==> src/rtl/button_router_n.sv <==
// Debounced multi-button router: synchronizes and debounces raw buttons, then emits
// press / long-press / auto-repeat pulses on the output lane selected by the mode latched at press time.
module button_router_n #(
  parameter int N_BTN         = 3,
  parameter int N_MODE        = 2,
  parameter int DB_CYCLES     = 100000,
  parameter int LONG_CYCLES   = 50000000,
  parameter int REPEAT_CYCLES = 10000000,
  localparam int MW           = (N_MODE > 1) ? $clog2(N_MODE) : 1
) (
  input  logic                      clk,
  input  logic                      rst,
  input  logic [MW-1:0]             mode,
  input  logic [N_BTN-1:0]          btn_in,
  output logic [N_BTN-1:0]          o_held,
  output logic [N_MODE*N_BTN-1:0]   o_press,
  output logic [N_MODE*N_BTN-1:0]   o_long
);

  localparam int DBW = $clog2(DB_CYCLES);
  localparam int LW  = $clog2(LONG_CYCLES);
  localparam int RW  = $clog2(REPEAT_CYCLES);

  localparam logic [DBW-1:0] DB_TERM   = DBW'(DB_CYCLES - 1);
  localparam logic [LW-1:0]  LONG_TERM = LW'(LONG_CYCLES - 1);
  localparam logic [RW-1:0]  REP_TERM  = RW'(REPEAT_CYCLES - 1);

  typedef enum logic [1:0] {
    S_IDLE   = 2'd0,
    S_HOLD   = 2'd1,
    S_REPEAT = 2'd2
  } state_t;

  for (genvar b = 0; b < N_BTN; b++) begin : g_ch
    logic              r_sync1;
    logic              r_sync2;
    logic              r_held;
    logic [DBW-1:0]    r_db_cnt;
    logic [LW-1:0]     r_hold_cnt;
    logic [LW-1:0]     w_hold_cnt_nxt;
    logic [RW-1:0]     r_rep_cnt;
    logic [RW-1:0]     w_rep_cnt_nxt;
    logic [MW-1:0]     r_mode;
    logic [MW-1:0]     w_mode_nxt;
    state_t            r_state;
    state_t            w_state_nxt;
    logic              w_press_ev;
    logic              w_long_ev;
    logic [N_MODE-1:0] w_press_vec;
    logic [N_MODE-1:0] w_long_vec;
    logic [N_MODE-1:0] r_press;
    logic [N_MODE-1:0] r_long;

    // Two-flop synchronizer feeding a stable-run debouncer; any agreeing sample restarts the run.
    always_ff @(posedge clk or negedge rst) begin
      if (!rst) begin
        r_sync1  <= 1'b0;
        r_sync2  <= 1'b0;
        r_held   <= 1'b0;
        r_db_cnt <= '0;
      end else begin
        // NOTE: non-blocking assignments let every flop sample the pre-edge value of its source.
        r_sync1 <= btn_in[b];
        r_sync2 <= r_sync1;
        if (r_sync2 != r_held) begin
          if (r_db_cnt == DB_TERM) begin
            r_held   <= ~r_held;
            r_db_cnt <= '0;
          end else begin
            r_db_cnt <= r_db_cnt + DBW'(1);
          end
        end else begin
          r_db_cnt <= '0;
        end
      end
    end

    always_ff @(posedge clk or negedge rst) begin
      if (!rst) begin
        r_state    <= S_IDLE;
        r_hold_cnt <= '0;
        r_rep_cnt  <= '0;
        r_mode     <= '0;
        r_press    <= '0;
        r_long     <= '0;
      end else begin
        r_state    <= w_state_nxt;
        r_hold_cnt <= w_hold_cnt_nxt;
        r_rep_cnt  <= w_rep_cnt_nxt;
        r_mode     <= w_mode_nxt;
        r_press    <= w_press_vec;
        r_long     <= w_long_vec;
      end
    end

    always_comb begin
      // NOTE: every output of this block gets a default first so no path can infer a latch.
      w_state_nxt    = r_state;
      w_hold_cnt_nxt = r_hold_cnt;
      w_rep_cnt_nxt  = r_rep_cnt;
      w_mode_nxt     = r_mode;
      w_press_ev     = 1'b0;
      w_long_ev      = 1'b0;
      unique case (r_state)
        S_IDLE: begin
          w_hold_cnt_nxt = '0;
          w_rep_cnt_nxt  = '0;
          if (r_held) begin
            w_state_nxt = S_HOLD;
            w_mode_nxt  = mode;
            w_press_ev  = 1'b1;
          end
        end
        S_HOLD: begin
          if (!r_held) begin
            w_state_nxt    = S_IDLE;
            w_hold_cnt_nxt = '0;
            w_rep_cnt_nxt  = '0;
          end else if (r_hold_cnt == LONG_TERM) begin
            w_state_nxt    = S_REPEAT;
            w_hold_cnt_nxt = '0;
            w_rep_cnt_nxt  = '0;
            w_long_ev      = 1'b1;
          end else begin
            w_hold_cnt_nxt = r_hold_cnt + LW'(1);
          end
        end
        S_REPEAT: begin
          if (!r_held) begin
            w_state_nxt    = S_IDLE;
            w_hold_cnt_nxt = '0;
            w_rep_cnt_nxt  = '0;
          end else if (r_rep_cnt == REP_TERM) begin
            w_rep_cnt_nxt = '0;
            w_press_ev    = 1'b1;
          end else begin
            w_rep_cnt_nxt = r_rep_cnt + RW'(1);
          end
        end
        default: begin
          w_state_nxt    = S_IDLE;
          w_hold_cnt_nxt = '0;
          w_rep_cnt_nxt  = '0;
        end
      endcase

      // Lane select uses the latched mode; an out-of-range mode matches no lane.
      w_press_vec = '0;
      w_long_vec  = '0;
      for (int m = 0; m < N_MODE; m++) begin
        w_press_vec[m] = w_press_ev && (w_mode_nxt == MW'(m));
        w_long_vec[m]  = w_long_ev  && (w_mode_nxt == MW'(m));
      end
    end

    assign o_held[b] = r_held;
    for (genvar m = 0; m < N_MODE; m++) begin : g_lane
      assign o_press[m*N_BTN+b] = r_press[m];
      assign o_long[m*N_BTN+b]  = r_long[m];
    end
  end

endmodule

==> config.mk <==
export PLATFORM = ihp-sg13g2
export DESIGN_NAME = button_router_n
export DESIGN_NICKNAME = d
export VERILOG_FILES = /design/src/rtl/button_router_n.sv
export SDC_FILE = /design/constraint.sdc
export NUM_CORES = 1
export LEC_CHECK = 0
export BUFFER_PORTS_ARGS = -buffer_cell sg13g2_buf_2
export CAP_MARGIN = 20
export CORE_ASPECT_RATIO = 1.75
export CORE_MARGIN = 17
export CORE_UTILIZATION = 65
export DETAILED_ROUTE_END_ITERATION = 7
export PLACE_DENSITY = 0.85
export SYNTH_ARGS = -nofsm -noshare
export SYNTH_HDL_FRONTEND = slang
export SYNTH_SLANG_ARGS = --single-unit
==> constraint.sdc <==
create_clock -name clk -period 3.6 [get_ports clk]
set_input_delay 0.18 -clock clk [delete_from_list [all_inputs] [get_ports clk]]
set_output_delay 0.18 -clock clk [all_outputs]
set_load 0.05 [all_outputs]
==> run metrics <==
switching power=about 800 uW; Flop pwr share=0.605; PwrDens=around 230 mW/mm^2; Inserted Diodes=0; Logic pwr share=0.011; initial antenna violation count=0; largest net degree at the start of global routing=9; htree depth=3; Tightest Pin Transition=roughly 0.50 ns; final setup fails=0; Static Leak=around 0.81 uW; placed inst area=about 0.023 sq mm; r2r startpoint=g_ch[2].r_hold_cnt[9]; syn nets=1524; post-synthesis mux area share=0.00850; relative slew slack=0.799; register area share after synthesis=0.482; Wirelength per Cell=26.1 microns; clock sinks=around 230; Max Root-Sink Buffers=3; compound-cell area share of the yosys netlist=0.0992; crit path max fanout=8; Most Frequent Cell on Critical Path=buf_1; maximum VDD drop=2.52 mV; drt pass-1 iters=5; final wirelength=just over 40000 microns; vias in the first global route=approximately 11000; Resize count post-CTS=0; Yosys reg bits=between 200 and 250; most frequent cell after synthesis=dfrbpq_1; Max Slew Vio Count=0; synth warn=1; CP Capture Type=register; Tap Count=0; synth cell count leaders=dfrbpq_1 (231), nand3_1 (149), nor2_1 (124); Hold Path Class=in2async; Vert. Die Dim=around 290 microns; critical path cell sequence=or4_1 -> nor4_1 -> nand4_1 -> buf_1 -> buf_1 -> nand2_1 -> a21oi_1; global-route wire length before repair=approximately 67000 microns; final hold vios=0; share of layout cells above drive strength 1=0.0469; Synth area leader=dfrbpq_1; gr ovfl total=0; internal cell power=~5000 uW; fill count=1564; post-synthesis xor/xnor area fraction=0.0408; Metal2 wire length=~24000 microns; Cell variety after synth=30; Worst Clk Skew=approximately 0.0077 ns; # rows=66; ranking of synthesized cells by area=dfrbpq_1 (48%), nand3_1 (5.8%), nand4_1 (5.2%); DIE AREA=0.0507 sq mm; Nets=between 1500 and 2000; largest family of logic cells by synthesized area=simple AND/OR/NAND/NOR gates; Initial Util=0.658; # DRC=0; WL Metal3=about 13000 microns; CP Launch Type=register; Max Cap Viol=0; Avg Inst Size Synth=15.5 sq um; routability congestion estimate=about 0.48; CP max stage cell=nand4_1; highest clock rate=a little over 500 MHz; Initial DRC Count=between 900 and 1000; Post-DRT Antenna Nets=0; root buffer cell=buf_8; HPWL after DPL=roughly 29000 microns; total Metal4 wirelength after detailed routing=between 3000 and 4000 microns; CTS tree=built; R2R setup slack=between 1.5 and 2 ns; clock slew at reported path FFs=0.02 ns; All-Layer GR Usage=0.108; clock latency on the worst-skew pair=approximately 0.29 ns; ys flop type=dfrbpq_1; period utilisation layout=0.539; pins over their fanout limit=0; Post-CTS Setup Bufs=0; simple-gate share of the synthesized area=0.299; Die Wd=around 180 microns; status=complete, no violations; IO Count=21; Sw Ratio=0.139; worst endpoint required time=between 3 and 4 ns; via count=around 11000; critical path type=reg2reg; delay of the slowest cell on the worst path=~0.43 ns; Via density=between 7 and 8; Core Area=about 0.036 sq mm; Final TNS setup=0 ns; RSZ-0062 raised after global routing=false; top cell type's share of synthesized area=0.482; Worst EP arrival=around 2.1 ns; number of CTS-inserted buffers=38; cell count after synthesis=around 1500; synthesized area=between 0.02 and 0.025 sq mm; IO buf count=20; area grow syn2layout=6.83%; Clock Power Share=0.385; critical path startpoint=g_ch[2].r_hold_cnt[9]; Tmin final=1.94 ns; design area=about 0.025 sq mm
area by class of cell:
cell class,instances,area [sq um],area share
multi-input combinational,1051,10500,0.419
clock buffer,41,1660,0.0663
clock inverter,1,5.44,0.000217
sequential,231,11300,0.451
timing repair buffer,141,1090,0.0433
inverter,92,501,0.0200
cells by family (layout without fill, tap and decap cells):
group / after synthesis / count (layout)
AOI/OAI and AO/OA: 236 / 236
xor gates and xnor gates: 66 / 66
buffers and inverters: 236 / 275
DFF: 231 / 231
muxes: 11 / 11
and+or+nand+nor: 738 / 738
worst paths after layout:
kind | end | cells after the start
max reg2reg | g_ch[2].r_hold_cnt[19] | 7
min in group clk | g_ch[2].r_sync2 | 0
min | g_ch[2].r_hold_cnt[10] | 1
max in group asynchronous | g_ch[1].r_db_cnt[12] | 5
min reg2reg | g_ch[2].r_sync2 | 0
max | g_ch[2].r_hold_cnt[19] | 7
placed cells by master, fill, tap and decap left out:
cell / n
dfrbpq_1: 231
nand3_1: 149
nor2_1: 124
buf_1: 118
nand4_1: 112
nand2_1: 105
inv_1: 93
o21ai_1: 88
a21oi_1: 67
a22oi_1: 57
and2_1: 39
nor3_1: 36
xnor2_1: 34
xor2_1: 32
buf_16: 32
and4_1: 28
nor4_1: 27
a21o_1: 24
nand2b_1: 22
nand3b_1: 20
buf_2: 20
nor2b_1: 17
and3_1: 17
or2_1: 13
mux2_1: 11
or3_1: 9
buf_8: 9
or4_1: 8
nor3_2: 6
nor4_2: 6
dlygate4sd3_1: 3
routing by layer:
| metal | GRT usage | part of all wire |
|---|---|---|
| Metal4 | 0.00639 | 0.081 |
| Metal3 | 0.122 | 0.33 |
| Metal5 | 0 | 0.000049 |
| Metal2 | 0.328 | 0.59 |
repair_timing:
item	CTS	global route
endpoints found under the hold margin	3	0
endpoints found under the setup margin	0	0
hold buffers	3	0
worst max-delay path: cells and delay by family, from the launching register on:
family | cells | cell delay [ns]
simple gates | 4 | 1.06
buf+inv | 2 | 0.41
flops | 1 | 0.23
compound gates | 1 | 0.11
per-stage QoR:
step	worst slack [ns]	utilization	hold slack, ns	std cells	total power (uW)
2_1_floorplan	2.32	-	0.184	1518	3530
3_3_place_gp	1.75	0.655	0.187	1512	3580
6_report	1.66	0.703	0.0914	1557	5780
4_1_cts	1.67	0.703	0.0662	1557	5790
3_5_place_dp	1.69	0.655	0.194	1512	3580
5_1_grt	1.48	0.703	0.0492	1557	5890
registers in the layout, indices dropped and copies added (netlist names):
signal	flops
g_ch.r_db_cnt	51
g_ch.r_press	6
g_ch.r_mode	3
g_ch.r_rep_cnt	72
g_ch.r_sync1	3
g_ch.r_hold_cnt	78
g_ch.r_state	6
g_ch.r_long	6
g_ch.r_sync2	3
g_ch.r_held	3
power groups by stage:
stage	combinational (uW)	sequential (uW)	clock (uW)
global placement	57.7	3520	0
detailed placement	59.4	3520	0
CTS	62.0	3490	2240
global route	68.3	3490	2330
floorplan	12.1	3520	0
finish	61.2	3490	2220
Note: power is estimated with default switching activity, not from simulation.
